This design was run with modified .lib files in place of the original ASAP7 PDK's. Gate delays, capacitances and power were changed (see the excerpt below), so these are not the results of the original ASAP7. The PDK's .lef, .gds and wire RC files are unchanged.

## config.mk

```make
export PLATFORM = asap7
export DESIGN_NAME = fifo_wr_arb_flat
export DESIGN_NICKNAME = d
export VERILOG_FILES = /design/src/rtl/fifo_wr_arb_if.sv /design/src/rtl/fifo_wr_arb.sv /design/src/flat_wrapper.sv
export SDC_FILE = /design/constraint.sdc
export NUM_CORES = 1
export LEC_CHECK = 0
export BC_NLDM_LIB_FILES = /design/modified/asap7sc7p5t_AO_RVT_FF_nldm_211120.lib /design/modified/asap7sc7p5t_INVBUF_RVT_FF_nldm_220122.lib /design/modified/asap7sc7p5t_OA_RVT_FF_nldm_211120.lib /design/modified/asap7sc7p5t_SIMPLE_RVT_FF_nldm_211120.lib /design/modified/asap7sc7p5t_SEQ_RVT_FF_nldm_220123.lib
export BUFFER_PORTS_ARGS = -buffer_cell BUFx4_ASAP7_75t_R
export CORE_MARGIN = 2
export CORE_UTILIZATION = 54
export CORNER = BC
export CTS_CLUSTER_DIAMETER = 15
export DETAILED_ROUTE_END_ITERATION = 6
export GPL_ROUTABILITY_DRIVEN = 0
export PLACE_DENSITY = 0.87
export SETUP_SLACK_MARGIN = 50.0
export SLEW_MARGIN = 20
export SYNTH_ARGS = -nofsm -noshare
export SYNTH_HDL_FRONTEND = slang
export SYNTH_SLANG_ARGS = --single-unit
export TNS_END_PERCENT = 5
```

## constraint.sdc

```tcl
# times in ps, capacitances in fF
create_clock -name wclk -period 330 [get_ports wclk]
set_input_delay 66 -clock wclk [delete_from_list [all_inputs] [get_ports wclk]]
set_output_delay 66 -clock wclk [all_outputs]
set_load 0.5 [all_outputs]
```

## src/rtl/fifo_wr_arb_if.sv

```systemverilog
// Requester / FIFO write-port bundle for fifo_wr_arb.
// mst is the arbiter side, slv the requester/FIFO side.
interface fifo_wr_arb_if #(
  parameter int NREQ  = 4,
  parameter int DSIZE = 8,
  parameter int ASIZE = 5
);
  localparam int GW = $clog2(NREQ);

  logic [NREQ-1:0]       req;
  logic [NREQ*DSIZE-1:0] req_data;
  logic [NREQ-1:0]       req_last;
  logic [NREQ-1:0]       ack;
  logic                  gnt_valid;
  logic [GW-1:0]         cur_gnt;
  logic                  w_en;
  logic [DSIZE-1:0]      wdata;
  logic                  w_full;
  logic [ASIZE-1:0]      wuse;

  modport mst (
    input  req, req_data, req_last,
    input  w_full, wuse,
    output ack, gnt_valid, cur_gnt,
    output w_en, wdata
  );

  modport slv (
    output req, req_data, req_last,
    output w_full, wuse,
    input  ack, gnt_valid, cur_gnt,
    input  w_en, wdata
  );
endinterface

```

## src/rtl/fifo_wr_arb.sv

```systemverilog
// Round-robin burst arbiter sharing one FIFO write port.
// One registered beat stage absorbs w_full stalls losslessly.
module fifo_wr_arb #(
  parameter int NREQ     = 4,
  parameter int DSIZE    = 8,
  parameter int ASIZE    = 5,
  parameter int BURST    = 4,
  parameter int AF_LEVEL = 28
) (
  input  logic       wclk,
  input  logic       rst,
  fifo_wr_arb_if.mst bus
);
  localparam int GW = $clog2(NREQ);
  localparam int CW = 5;
  localparam logic [CW-1:0] LAST_CNT = CW'(BURST - 1);
  localparam logic [GW-1:0] TOP_IDX = GW'(NREQ - 1);

  typedef enum logic {
    S_IDLE,
    S_GRANT
  } state_t;

  state_t           r_state;
  state_t           w_state_n;
  logic [GW-1:0]    r_ptr;
  logic [GW-1:0]    w_ptr_n;
  logic [CW-1:0]    r_cnt;
  logic [CW-1:0]    w_cnt_n;
  logic [GW-1:0]    r_gnt;
  logic [GW-1:0]    w_gnt_n;
  logic             r_gv;
  logic             w_gv_n;
  logic             r_wen;
  logic [DSIZE-1:0] r_wdata;

  logic             w_ob_ready;
  logic             w_sel_req;
  logic             w_sel_last;
  logic [DSIZE-1:0] w_sel_data;
  logic             w_accept;
  logic             w_room;
  logic [GW-1:0]    w_pick;
  logic [NREQ-1:0]  w_ack;

  // First requesting index at or after p, scanning upward mod NREQ.
  function automatic logic [GW-1:0] rr_pick(
    input logic [NREQ-1:0] r,
    input logic [GW-1:0]   p
  );
    logic [GW-1:0] pick;
    logic [GW-1:0] jj;
    int            j;
    pick = '0;
    for (int k = NREQ - 1; k >= 0; k--) begin
      j = int'(p) + k;
      if (j >= NREQ) j = j - NREQ;
      jj = GW'(j);
      if (r[jj]) pick = jj;
    end
    return pick;
  endfunction

  assign w_ob_ready = !r_wen || !bus.w_full;
  assign w_sel_req  = bus.req[r_gnt];
  assign w_sel_last = bus.req_last[r_gnt];
  assign w_sel_data = bus.req_data[r_gnt*DSIZE +: DSIZE];
  assign w_accept   = (r_state == S_GRANT) && w_sel_req && w_ob_ready;
  assign w_room     = bus.wuse < ASIZE'(AF_LEVEL);
  assign w_pick     = rr_pick(bus.req, r_ptr);

  always_comb begin
    w_ack = '0;
    if (w_accept) w_ack[r_gnt] = 1'b1;
  end

  always_comb begin
    w_state_n = r_state;
    w_ptr_n   = r_ptr;
    w_cnt_n   = r_cnt;
    w_gnt_n   = r_gnt;
    w_gv_n    = r_gv;
    unique case (r_state)
      S_IDLE: begin
        if (|bus.req && w_room) begin
          w_gnt_n   = w_pick;
          w_gv_n    = 1'b1;
          w_cnt_n   = '0;
          w_state_n = S_GRANT;
        end
      end
      S_GRANT: begin
        if (w_accept) w_cnt_n = r_cnt + 1'b1;
        // Withdrawal, last beat or full burst all release the grant.
        if (!w_sel_req ||
            (w_accept && (w_sel_last || r_cnt == LAST_CNT))) begin
          w_state_n = S_IDLE;
          w_gv_n    = 1'b0;
          w_ptr_n   = (r_gnt == TOP_IDX) ? '0 : r_gnt + 1'b1;
        end
      end
      default: begin
        w_state_n = S_IDLE;
      end
    endcase
  end

  always_ff @(posedge wclk) begin
    if (rst) begin
      r_state <= S_IDLE;
      r_ptr   <= '0;
      r_cnt   <= '0;
      r_gnt   <= '0;
      r_gv    <= 1'b0;
    end else begin
      r_state <= w_state_n;
      r_ptr   <= w_ptr_n;
      r_cnt   <= w_cnt_n;
      r_gnt   <= w_gnt_n;
      r_gv    <= w_gv_n;
    end
  end

  // A held beat stays put while w_full; reset drops it unwritten.
  always_ff @(posedge wclk) begin
    if (rst) begin
      r_wen   <= 1'b0;
      r_wdata <= '0;
    end else if (w_accept) begin
      r_wen   <= 1'b1;
      r_wdata <= w_sel_data;
    end else if (r_wen && !bus.w_full) begin
      r_wen   <= 1'b0;
    end
  end

  assign bus.ack       = w_ack;
  assign bus.gnt_valid = r_gv;
  assign bus.cur_gnt   = r_gnt;
  assign bus.w_en      = r_wen;
  assign bus.wdata     = r_wdata;

endmodule

```

## src/flat_wrapper.sv

```systemverilog
// flat-port wrapper written by rule: the top's interface ports become plain ports
module fifo_wr_arb_flat 
#(
  parameter int NREQ     = 4,
  parameter int DSIZE    = 8,
  parameter int ASIZE    = 5,
  parameter int BURST    = 4,
  parameter int AF_LEVEL = 28
)
  (wclk, rst, bus_req, bus_req_data, bus_req_last, bus_w_full, bus_wuse, bus_ack, bus_gnt_valid, bus_cur_gnt, bus_w_en, bus_wdata);
  fifo_wr_arb_if #(.NREQ(NREQ), .DSIZE(DSIZE), .ASIZE(ASIZE)) bus_i ();
  input  logic wclk;
  input  logic rst;
  input wire logic [$bits(bus_i.req)-1:0] bus_req;
  input wire logic [$bits(bus_i.req_data)-1:0] bus_req_data;
  input wire logic [$bits(bus_i.req_last)-1:0] bus_req_last;
  input wire logic [$bits(bus_i.w_full)-1:0] bus_w_full;
  input wire logic [$bits(bus_i.wuse)-1:0] bus_wuse;
  output wire logic [$bits(bus_i.ack)-1:0] bus_ack;
  output wire logic [$bits(bus_i.gnt_valid)-1:0] bus_gnt_valid;
  output wire logic [$bits(bus_i.cur_gnt)-1:0] bus_cur_gnt;
  output wire logic [$bits(bus_i.w_en)-1:0] bus_w_en;
  output wire logic [$bits(bus_i.wdata)-1:0] bus_wdata;
  assign bus_i.req = bus_req;
  assign bus_i.req_data = bus_req_data;
  assign bus_i.req_last = bus_req_last;
  assign bus_i.w_full = bus_w_full;
  assign bus_i.wuse = bus_wuse;
  assign bus_ack = bus_i.ack;
  assign bus_gnt_valid = bus_i.gnt_valid;
  assign bus_cur_gnt = bus_i.cur_gnt;
  assign bus_w_en = bus_i.w_en;
  assign bus_wdata = bus_i.wdata;
  fifo_wr_arb #(.NREQ(NREQ), .DSIZE(DSIZE), .ASIZE(ASIZE), .BURST(BURST), .AF_LEVEL(AF_LEVEL)) u_core (.wclk(wclk), .rst(rst), .bus(bus_i));
endmodule
```

## asap7_excerpts/config.mk

```make
# Some lines of asap7/config.mk
# The design's config.mk overrides what is set with ?=.
export DONT_USE_CELLS          = *x1p*_ASAP7* *xp*_ASAP7*
export DONT_USE_CELLS          += SDF* ICG*
export PLACE_DENSITY ?= 0.60
export MIN_ROUTING_LAYER       ?= M2
export MIN_CLK_ROUTING_LAYER   ?= M4
export MAX_ROUTING_LAYER       ?= M7
```

## asap7_excerpts/tech.lef

```lef
# Some lines of asap7/lef/asap7_tech_1x_201209.lef
LAYER M1
  TYPE ROUTING ;
  DIRECTION VERTICAL ;
  PITCH 0.036 ;
  WIDTH 0.018 ;
END M1
LAYER M2
  TYPE ROUTING ;
  DIRECTION HORIZONTAL ;
  WIDTH 0.018 ;
  PITCH 0.045 0.036 ;
END M2
LAYER M3
  TYPE ROUTING ;
  DIRECTION VERTICAL ;
  PITCH 0.036 ;
  WIDTH 0.018 ;
END M3
LAYER M4
  TYPE ROUTING ;
  DIRECTION HORIZONTAL ;
  PITCH 0.048 ;
  WIDTH 0.024 ;
END M4
LAYER M5
  TYPE ROUTING ;
  DIRECTION VERTICAL ;
  PITCH 0.048 ;
  WIDTH 0.024 ;
END M5
LAYER M6
  TYPE ROUTING ;
  DIRECTION HORIZONTAL ;
  PITCH 0.064 ;
  WIDTH 0.032 ;
END M6
LAYER M7
  TYPE ROUTING ;
  DIRECTION VERTICAL ;
  PITCH 0.064 ;
  WIDTH 0.032 ;
  TYPE ROUTING ;
  DIRECTION VERTICAL ;
END M7
# Some lines of asap7/lef/asap7sc7p5t_28_R_1x_220121a.lef
SITE asap7sc7p5t
  CLASS CORE ;
  SIZE 0.054 BY 0.270 ;
END asap7sc7p5t
```

## asap7_excerpts/setRC.tcl

```tcl
# Some lines of asap7/setRC.tcl
# Resistance in kohm and capacitance in fF, per um of wire. Final timing uses extracted values instead.
set_layer_rc -layer M2 -resistance 4.62311E-02 -capacitance 1.84542E-01
set_layer_rc -layer M3 -resistance 3.63251E-02 -capacitance 1.53955E-01
set_layer_rc -layer M4 -resistance 2.03083E-02 -capacitance 1.89434E-01
set_layer_rc -layer M5 -resistance 1.93005E-02 -capacitance 1.71593E-01
set_layer_rc -layer M6 -resistance 1.18619E-02 -capacitance 1.76146E-01
set_layer_rc -layer M7 -resistance 1.25311E-02 -capacitance 1.47030E-01
set_wire_rc -signal -resistance 3.23151E-02 -capacitance 1.73323E-01
set_wire_rc -clock -resistance 5.13971E-02 -capacitance 1.44549E-01
```

## asap7_excerpts/modified/cells.lib

```liberty
/* modified .lib (not the original values) */
/* Excerpt of the modified library that the flow read. It holds, for a selection of cell families,
   the type with the most instances after synthesis. It also covers part of the worst setup path
   after layout. Delay tables are given for some arcs of that path, cut to the rows and columns near
   its slews and loads. Of an arc's conditions, only those that set its delay on the path are kept.
   Further tables are examples, with their first few index points only. Units and nominal
   conditions, the same in each file, are given once. Other cells, attributes and tables are
   omitted. */
/* /design/modified/asap7sc7p5t_AO_RVT_FF_nldm_211120.lib (modified) */
library (asap7sc7p5t_AO_RVT_FF_nldm_211120) {
  delay_model : table_lookup;
  capacitive_load_unit (1,ff);
  leakage_power_unit : "1pW";
  time_unit : "1ps";
  voltage_unit : "1V";
  nom_voltage : 0.77;
  lu_table_template (delay_template_7x7_x1) {
    variable_1 : input_net_transition;
    variable_2 : total_output_net_capacitance;
  }
  cell (AO21x1_ASAP7_75t_R) {
    area : 0.08748;
    leakage_power () {
      value : 86.1159;
    }
    pin (Y) {
      direction : output;
      function : "(A1 * A2) + (B)";
      timing () {
        related_pin : "A1";
        timing_sense : positive_unate;
        timing_type : combinational;
        cell_rise (delay_template_7x7_x1) {
          index_1 ("5, 10, 20");
          index_2 ("0.72, 1.44, 2.88");
          values ( \
            "6.64497, 7.87082, 10.0665", \
            "7.11812, 8.34597, 10.5387", \
            "7.9015, 9.15181, 11.3679" \
          );
        }
      }
    }
    pin (A1) {
      direction : input;
      capacitance : 0.79981;
    }
    pin (A2) {
      direction : input;
      capacitance : 0.818083;
    }
    pin (B) {
      direction : input;
      capacitance : 0.818457;
    }
  }
}
/* /design/modified/asap7sc7p5t_INVBUF_RVT_FF_nldm_220122.lib (modified) */
library (asap7sc7p5t_INVBUF_RVT_FF_nldm_211120) {
  lu_table_template (delay_template_7x7_x1) {
    variable_1 : input_net_transition;
    variable_2 : total_output_net_capacitance;
  }
  cell (BUFx2_ASAP7_75t_R) {
    area : 0.0729;
    leakage_power () {
      value : 96.5462;
    }
    pin (Y) {
      direction : output;
      function : "A";
    }
    pin (A) {
      direction : input;
      capacitance : 0.848252;
    }
  }
  cell (BUFx4_ASAP7_75t_R) {
    area : 0.10206;
    pin (Y) {
      direction : output;
      function : "A";
      timing () {
        related_pin : "A";
        timing_sense : positive_unate;
        timing_type : combinational;
        cell_fall (delay_template_7x7_x1) {
          index_1 ("5, 10, 20");
          index_2 ("2.88, 5.76, 11.52");
          values ( \
            "16.2947, 18.5007, 22.1631", \
            "17.5895, 19.8359, 23.5116", \
            "20.5727, 22.8059, 26.48" \
          );
        }
      }
    }
    pin (A) {
      direction : input;
      capacitance : 0.85549;
    }
  }
  cell (INVx1_ASAP7_75t_R) {
    area : 0.04374;
    leakage_power () {
      value : 30.3331;
    }
    pin (Y) {
      direction : output;
      function : "!A";
      timing () {
        related_pin : "A";
        timing_sense : negative_unate;
        timing_type : combinational;
        cell_rise (delay_template_7x7_x1) {
          index_1 ("5, 10");
          index_2 ("0.72, 1.44");
          values ( \
            "3.86104, 5.32916", \
            "4.9598, 6.57931" \
          );
        }
      }
    }
    pin (A) {
      direction : input;
      capacitance : 0.663205;
    }
  }
}
/* /design/modified/asap7sc7p5t_OA_RVT_FF_nldm_211120.lib (modified) */
library (asap7sc7p5t_OA_RVT_FF_nldm_211120) {
  lu_table_template (delay_template_7x7_x1) {
    variable_1 : input_net_transition;
    variable_2 : total_output_net_capacitance;
  }
  power_lut_template (power_template_7x7_x1) {
    variable_1 : input_transition_time;
    variable_2 : total_output_net_capacitance;
  }
  cell (OA211x2_ASAP7_75t_R) {
    area : 0.11664;
    leakage_power () {
      value : 107.673;
    }
    pin (Y) {
      direction : output;
      function : "(A1 * B * C) + (A2 * B * C)";
      timing () {
        related_pin : "C";
        timing_sense : positive_unate;
        timing_type : combinational;
        when : "(A1 * A2 * B)";
        cell_fall (delay_template_7x7_x1) {
          index_1 ("40, 80, 160");
          index_2 ("1.44, 2.88, 5.76");
          values ( \
            "37.0937, 39.8721, 44.241", \
            "48.5497, 51.5059, 56.0612", \
            "65.1806, 68.4328, 73.403" \
          );
        }
      }
      internal_power () {
        related_pin : "C";
        when : "(!A1 * A2 * B)";
        rise_power (power_template_7x7_x1) {
          index_1 ("5, 10");
          index_2 ("1.44, 2.88");
          values ( \
            "0.200753, 0.206001", \
            "0.198891, 0.203962" \
          );
        }
      }
    }
    pin (A1) {
      direction : input;
      capacitance : 0.687281;
    }
    pin (A2) {
      direction : input;
      capacitance : 0.724432;
    }
    pin (B) {
      direction : input;
      capacitance : 0.555012;
    }
    pin (C) {
      direction : input;
      capacitance : 0.568021;
    }
  }
}
/* /design/modified/asap7sc7p5t_SIMPLE_RVT_FF_nldm_211120.lib (modified) */
library (asap7sc7p5t_SIMPLE_RVT_FF_nldm_250407) {
  lu_table_template (delay_template_7x7) {
    variable_1 : input_net_transition;
    variable_2 : total_output_net_capacitance;
  }
  power_lut_template (power_template_7x7) {
    variable_1 : input_transition_time;
    variable_2 : total_output_net_capacitance;
  }
  cell (AND3x1_ASAP7_75t_R) {
    area : 0.08748;
    cell_leakage_power : 87.6959;
    leakage_power () {
      value : 87.6959;
    }
    pin (Y) {
      direction : output;
      function : "(A * B * C)";
      timing () {
        related_pin : "C";
        timing_sense : positive_unate;
        timing_type : combinational;
        cell_fall (delay_template_7x7) {
          index_1 ("10, 20");
          index_2 ("0.72, 1.44");
          values ( \
            "12.0545, 13.8494", \
            "14.6966, 16.5213" \
          );
        }
      }
    }
    pin (A) {
      direction : input;
      capacitance : 0.633722;
    }
    pin (B) {
      direction : input;
      capacitance : 0.594074;
    }
    pin (C) {
      direction : input;
      capacitance : 0.626054;
    }
  }
  cell (NAND2x1_ASAP7_75t_R) {
    area : 0.08748;
    cell_leakage_power : 69.3717;
    leakage_power () {
      value : 69.3717;
    }
    pin (Y) {
      direction : output;
      function : "(!A) + (!B)";
      timing () {
        related_pin : "A";
        timing_sense : negative_unate;
        timing_type : combinational;
        cell_rise (delay_template_7x7) {
          index_1 ("5, 10, 20");
          index_2 ("0.72, 1.44");
          values ( \
            "5.50601, 6.92761", \
            "6.66973, 8.09982", \
            "8.72895, 10.4305" \
          );
        }
      }
      internal_power () {
        related_pin : "B";
        rise_power (power_template_7x7) {
          index_1 ("5, 10, 20");
          index_2 ("0.72, 1.44, 2.88");
          values ( \
            "0.165755, 0.181224, 0.195377", \
            "0.151178, 0.164599, 0.180209", \
            "0.146025, 0.154054, 0.164825" \
          );
        }
      }
    }
    pin (A) {
      direction : input;
      capacitance : 1.13293;
    }
    pin (B) {
      direction : input;
      capacitance : 1.13458;
    }
  }
  cell (NOR2x1_ASAP7_75t_R) {
    area : 0.08748;
    cell_leakage_power : 35.3221;
    leakage_power () {
      value : 35.3221;
    }
    pin (Y) {
      direction : output;
      function : "(!A * !B)";
      timing () {
        related_pin : "A";
        timing_sense : negative_unate;
        timing_type : combinational;
        cell_rise (delay_template_7x7) {
          index_1 ("5, 10, 20");
          index_2 ("0.72, 1.44, 2.88");
          values ( \
            "5.69748, 7.28375, 10.3863", \
            "6.72087, 8.35777, 11.4758", \
            "8.03932, 9.99096, 13.4556" \
          );
        }
      }
    }
    pin (A) {
      direction : input;
      capacitance : 1.38359;
    }
    pin (B) {
      direction : input;
      capacitance : 1.40232;
    }
  }
  cell (OR4x1_ASAP7_75t_R) {
    area : 0.10206;
    cell_leakage_power : 52.5834;
    leakage_power () {
      value : 52.5834;
    }
    pin (Y) {
      direction : output;
      function : "(A) + (B) + (C) + (D)";
      timing () {
        related_pin : "A";
        timing_sense : positive_unate;
        timing_type : combinational;
        cell_rise (delay_template_7x7) {
          index_1 ("5, 10, 20");
          index_2 ("0.72, 1.44");
          values ( \
            "8.15597, 9.83996", \
            "9.32132, 11.0073", \
            "10.9277, 12.6473" \
          );
        }
      }
    }
    pin (A) {
      direction : input;
      capacitance : 0.93941;
    }
    pin (B) {
      direction : input;
      capacitance : 0.877512;
    }
    pin (C) {
      direction : input;
      capacitance : 0.875638;
    }
    pin (D) {
      direction : input;
      capacitance : 0.901533;
    }
  }
  cell (XNOR2x2_ASAP7_75t_R) {
    area : 0.16038;
    cell_leakage_power : 234.635;
    leakage_power () {
      value : 234.635;
    }
    pin (Y) {
      direction : output;
      function : "(A * B) + (!A * !B)";
      timing () {
        related_pin : "A";
        timing_sense : non_unate;
        timing_type : combinational;
        cell_rise (delay_template_7x7) {
          index_1 ("5, 10, 20");
          index_2 ("1.44, 2.88");
          values ( \
            "14.7221, 16.3319", \
            "15.5424, 17.1561", \
            "16.9782, 18.5898" \
          );
        }
      }
    }
    pin (A) {
      direction : input;
      capacitance : 1.42856;
    }
    pin (B) {
      direction : input;
      capacitance : 1.33893;
    }
  }
}
/* /design/modified/asap7sc7p5t_SEQ_RVT_FF_nldm_220123.lib (modified) */
library (asap7sc7p5t_SEQ_RVT_FF_nldm_220123) {
  lu_table_template (delay_template_7x7) {
    variable_1 : input_net_transition;
    variable_2 : total_output_net_capacitance;
  }
  power_lut_template (passive_power_template_7x1) {
    variable_1 : input_transition_time;
  }
  cell (DFFHQNx1_ASAP7_75t_R) {
    area : 0.2916;
    leakage_power () {
      value : 212.484;
    }
    pin (QN) {
      direction : output;
      function : "IQN";
      timing () {
        related_pin : "CLK";
        timing_sense : non_unate;
        timing_type : rising_edge;
        cell_fall (delay_template_7x7) {
          index_1 ("20, 40");
          index_2 ("11.52, 23.04, 46.08");
          values ( \
            "45.8436, 63.825, 99.0812", \
            "48.4237, 66.4138, 101.67" \
          );
        }
      }
    }
    pin (CLK) {
      direction : input;
      capacitance : 0.657733;
      internal_power () {
        when : "(!D * !QN)";
        fall_power (passive_power_template_7x1) {
          index_1 ("5, 10, 20");
          values ( \
            "0.795632, 0.78921, 0.783494" \
          );
        }
      }
    }
    pin (D) {
      direction : input;
      capacitance : 0.782901;
    }
    ff (IQN,IQNN) {
      clocked_on : "CLK";
      next_state : "!D";
    }
  }
}
```

(results with the modified .lib)
-- Use of the excerpt's cells after synthesis
- instances and area (library cell ; count ; area of all instances (um^2)):
    INVx1 ; 38 ; 1.662
    NAND2x1 ; 22 ; 1.925
    OA211x2 ; 21 ; 2.449
    DFFHQNx1 ; 20 ; 5.832
    AND3x1 ; 9 ; 0.787
    AO21x1 ; 9 ; 0.787
    BUFx2 ; 6 ; 0.437
    OR4x1 ; 3 ; 0.306
    NOR2x1 ; 3 ; 0.262
    XNOR2x2 ; 1 ; 0.160
    other types (21) ; 52 ; 6.488
    all cells ; 184 ; 21.097

-- Cell delays on the worst setup path of the routed design
Extracted parasitics: loads include the wires, and delays are computed at the effective capacitance, not at the whole load.
- path type: register to output
- launch clock arrival: 31.2 ps
- arc by arc (library cell ; arc ; transitions ; wire delay to the input (ps) ; input slew (ps) ; load capacitance (fF) ; cell delay (ps) ; output arrival (ps)):
    DFFHQNx1 ; CLK->QN ; rise->fall ; 0.0 ; 23.8 ; 14.70 ; 49.9 ; 81.0
    OA211x2 ; C->Y ; fall->fall ; 1.1 ; 57.2 ; 3.61 ; 45.7 ; 127.8
    AND3x1 ; C->Y ; fall->fall ; 0.6 ; 17.3 ; 1.10 ; 14.9 ; 143.4
    BUFx4 ; A->Y ; fall->fall ; 0.1 ; 8.0 ; 0.95 ; 15.6 ; 159.1
- arrival time: 159.2 ps
- required time: 264.0 ps
- slack: 104.8 ps

(results with the modified .lib)
==> run_results.csv <==
group,metric,value,unit
clock_tree,htreeDepth,1,
yosys,synth_xor_area_share,1.52,%
worst_setup_path,reg2reg_slack,127,ps
yosys,yosysWarnings,1,
yosys,yosys.area_share.simple,24.0,%
clock_tree,root_buffer,"BUFx2",
worst_setup_path,path_cells,"OA211x2 -> AND3x1 -> BUFx4",
place,pre_cts_ws,120,ps
drt,route.m3.wl,224,um
worst_setup_path,path_class,"flop to output pin",
yosys,synth.yosys.seq_area_share,27.6,%
clock_tree,cts_resized,0,
run,maxCapViolCount,0,
floorplanning,initial_utilization,57.7,%
place,port_buffers,61,
yosys,netlist_area,21.1,um2
worst_setup_path,critPathBufInv,1,
power,powerDensity,11600,nW/um2
clock_tree,clk_pin_slew,24,ps
yosys,synth-async-reset-ratio,0,%
drt,m4_wirelength,72,um
worst_setup_path,cp_slowest_cell,"DFFHQNx1",
clock_tree,cts_num_sinks,20,
yosys,synthTopCellsByArea,"DFFHQNx1 28%, OA211x2 12%, NAND2x1 9.1%",
finish,layout.nets,292,
worst_hold_path,min_from,"u_core.bus.wdata[5]",
yosys,synthesis.nets,232,
global_route,grt_pass1_vias,1812,
sta,setup_violations,0,
drt,dr.pass1.iters,4,
yosys,synth_area_leader_cell,"DFFHQNx1",
yosys,syn_area_per_cell,0.115,um2
power,p_leak,19.4,nW
yosys,synth-compound-area-share,35.7,%
clock_tree,hold_buffers,0,
worst_hold_path,hold_class,"flop to flop",
yosys,synth_common_cells,"38 x INVx1, 22 x NAND2x1, 21 x OA211x2, 20 x DFFHQNx1, 12 x OA21x2",
yosys,synth_comb_area_leader,"compound AO/OA/AOI/OAI gates",
worst_setup_path,critical_path_arrival,159,ps
power,vdd_drop_max,0.00350,V
sta,setup_ws,105,ps
global_route,use_m2,12.0,%
place,dp_hpwl,445,um
worst_setup_path,worstReg2RegStart,"u_core.bus.cur_gnt[1]",
yosys,synth.top_cell.area_share,27.6,%
worst_setup_path,startpoint_type,"flop",
drt,finalWirelength,528,um
floorplanning,die_w,10.3,um
drt,via_per_inst,6.49,
yosys,synthFlopType,"DFFHQNx1",
worst_setup_path,cp_max_fo,14,
finish,syn_to_final_growth,34.3,%
sta,relSlewSlack,76.9,%
clock_tree,postCtsSetupBuffers,0,
drt,route.detailed.drc,0,
floorplanning,rows,22,
worst_hold_path,hold_depth,1,
sta,final.period_utilization,68.2,%
yosys,ys_ff_latch,20,
finish,fillers,202,
drt,avgRoutedWirePerCell,1.85,um
worst_setup_path,path_delay_family,"flip-flops",
worst_setup_path,reg2reg_depth,5,
drt,ant_nets,0,
sta,rsz0062_at_grt,"no",
yosys,synth.most_common_cell,"INVx1",
sta,fin_crit,225,ps
drt,vias,1855,
drt,drtIter0Drc,44,
clock_tree,cts_tree,"done",
global_route,use_m4,3.79,%
global_route,grt_util_m3,11.5,%
global_route,grt_pass1_wl,843,um
floorplanning,die-area,105,um2
global_route,busiest_layer,"M2",
run_status,status,"finished, final reports clean",
finish,finalCoreUtilization,77.5,%
floorplanning,fp.coreArea,36.6,um2
clock_tree,clk_latency,31,ps
yosys,yosysUniqueCellTypes,31,
finish,drive_gt1_share,46.7,%
sta,final_max_slew_viol_count,0,
sta,finalSetupTns,0,ps
floorplanning,pin_count,64,
sta,timing.fmax,4.44,GHz
yosys,synth-adder-area-share,0,%
global_route,grt_max_degree,34,
drt,m2_length,174,um
worst_setup_path,crit_required,264,ps
global_route,overflow,0,
finish,fin_cells,286,
worst_setup_path,cpPeakStageDelay,50,ps
global_route,grt_usage,6.30,%
worst_setup_path,end_kind,"output pin",
place,dp_cells,283,
clock_tree,cts_made_buffers,3,
floorplanning,die_y,10.3,um
sta,worst_pin_slew,73.8,ps
clock_tree,clockBufferDepth,2,
worst_hold_path,worstHoldEndpoint,"u_core.bus.wdata[5]",
sta,final-hold-violation-count,0,
yosys,syn_inst,184,
sta,fin_skew,2.71,ps
finish,diodes,0,
worst_setup_path,r2r_end,"u_core.r_cnt[1]",
layer usage:
layer | vias to the layer above | part of all wire [%]
M1 | 748 | -
M2 | 940 | 33
M3 | 126 | 42
M4 | 41 | 14
M5 | 0 | 11
M6 | 0 | 0
M7 | - | 0
registers in the layout, summed over array words and instances, names as in the netlist:
signal and flops:
u_core.bus.wdata 8, u_core.bus.gnt_valid 1, u_core.r_ptr 2, u_core.bus.w_en 1, u_core.r_cnt 5, u_core.bus.cur_gnt 2
u_core.r_state 1
stage by stage:
stage	power, mW	hold slack, ps	instance area, um2
final	0.329	25.7	28.3
after CTS	0.330	25.8	28.3
after global placement	0.287	25.3	28.1
after detailed placement	0.289	25.2	28.1
after floorplan	0.243	24.6	21.1
after global routing	0.339	26.4	28.3
layout by cell type (no fill, tap or decap), drive strengths merged, types with 2 or more instances in the layout:
| cell type | instances |
|---|---|
| OR4 | 3 |
| NAND2 | 22 |
| OAI21 | 3 |
| AOI221 | 2 |
| AO21 | 9 |
| NOR2 | 3 |
| OR2 | 2 |
| AOI211 | 8 |
| AND2 | 7 |
| AND3 | 10 |
| AOI21 | 2 |
| OA211 | 21 |
| BUF | 65 |
| OR3 | 4 |
| INV | 39 |
| OA21 | 12 |
| DFFHQN | 20 |
area by class of cell:
| cell class | instances | area [um2] | share of cell area, % |
|---|---|---|---|
| clock buffer | 3 | 0.219 | 0.772 |
| inverter | 39 | 1.76 | 6.23 |
| multi-input combinational | 118 | 12.9 | 45.6 |
| sequential | 20 | 5.83 | 20.6 |
| tap | 44 | 1.28 | 4.53 |
| timing repair buffer | 62 | 6.31 | 22.3 |
worst max-delay path by stage:
stage / startpoint / to / cells after the start / slack (ps)
finish: u_core.bus.cur_gnt[0] / bus_ack[0] / 3 / 105
global placement: bus_w_full / bus_ack[0] / 5 / 121
global route: u_core.bus.cur_gnt[0] / bus_ack[0] / 3 / 100
detailed placement: bus_w_full / bus_ack[2] / 5 / 120
CTS: u_core.bus.cur_gnt[0] / bus_ack[0] / 3 / 105
floorplan: bus_req[2] / u_core.r_cnt[2] / 6 / 151
worst reg2reg max path: cells and delay by family (launching register included):
kind	cells	stage delay, ps
AO/OA/AOI/OAI	3	84
buffers and inverters	1	34
flip-flops	1	42
AND/OR/NAND/NOR	1	38
power by group:
part / switching [mW] / internal [mW]
clock: 0.0322 / 0.0120
combinational: 0.0724 / 0.0716
sequential: 0.0190 / 0.122
cell families (layout without fill, tap and decap cells):
group           after synthesis  count (layout)
compound gates               61              61
simple gates                 55              55
buf+inv                      46             104
flops                        20              20
xor+xnor                      2               2
Note: power is estimated with default switching activity, not from simulation.
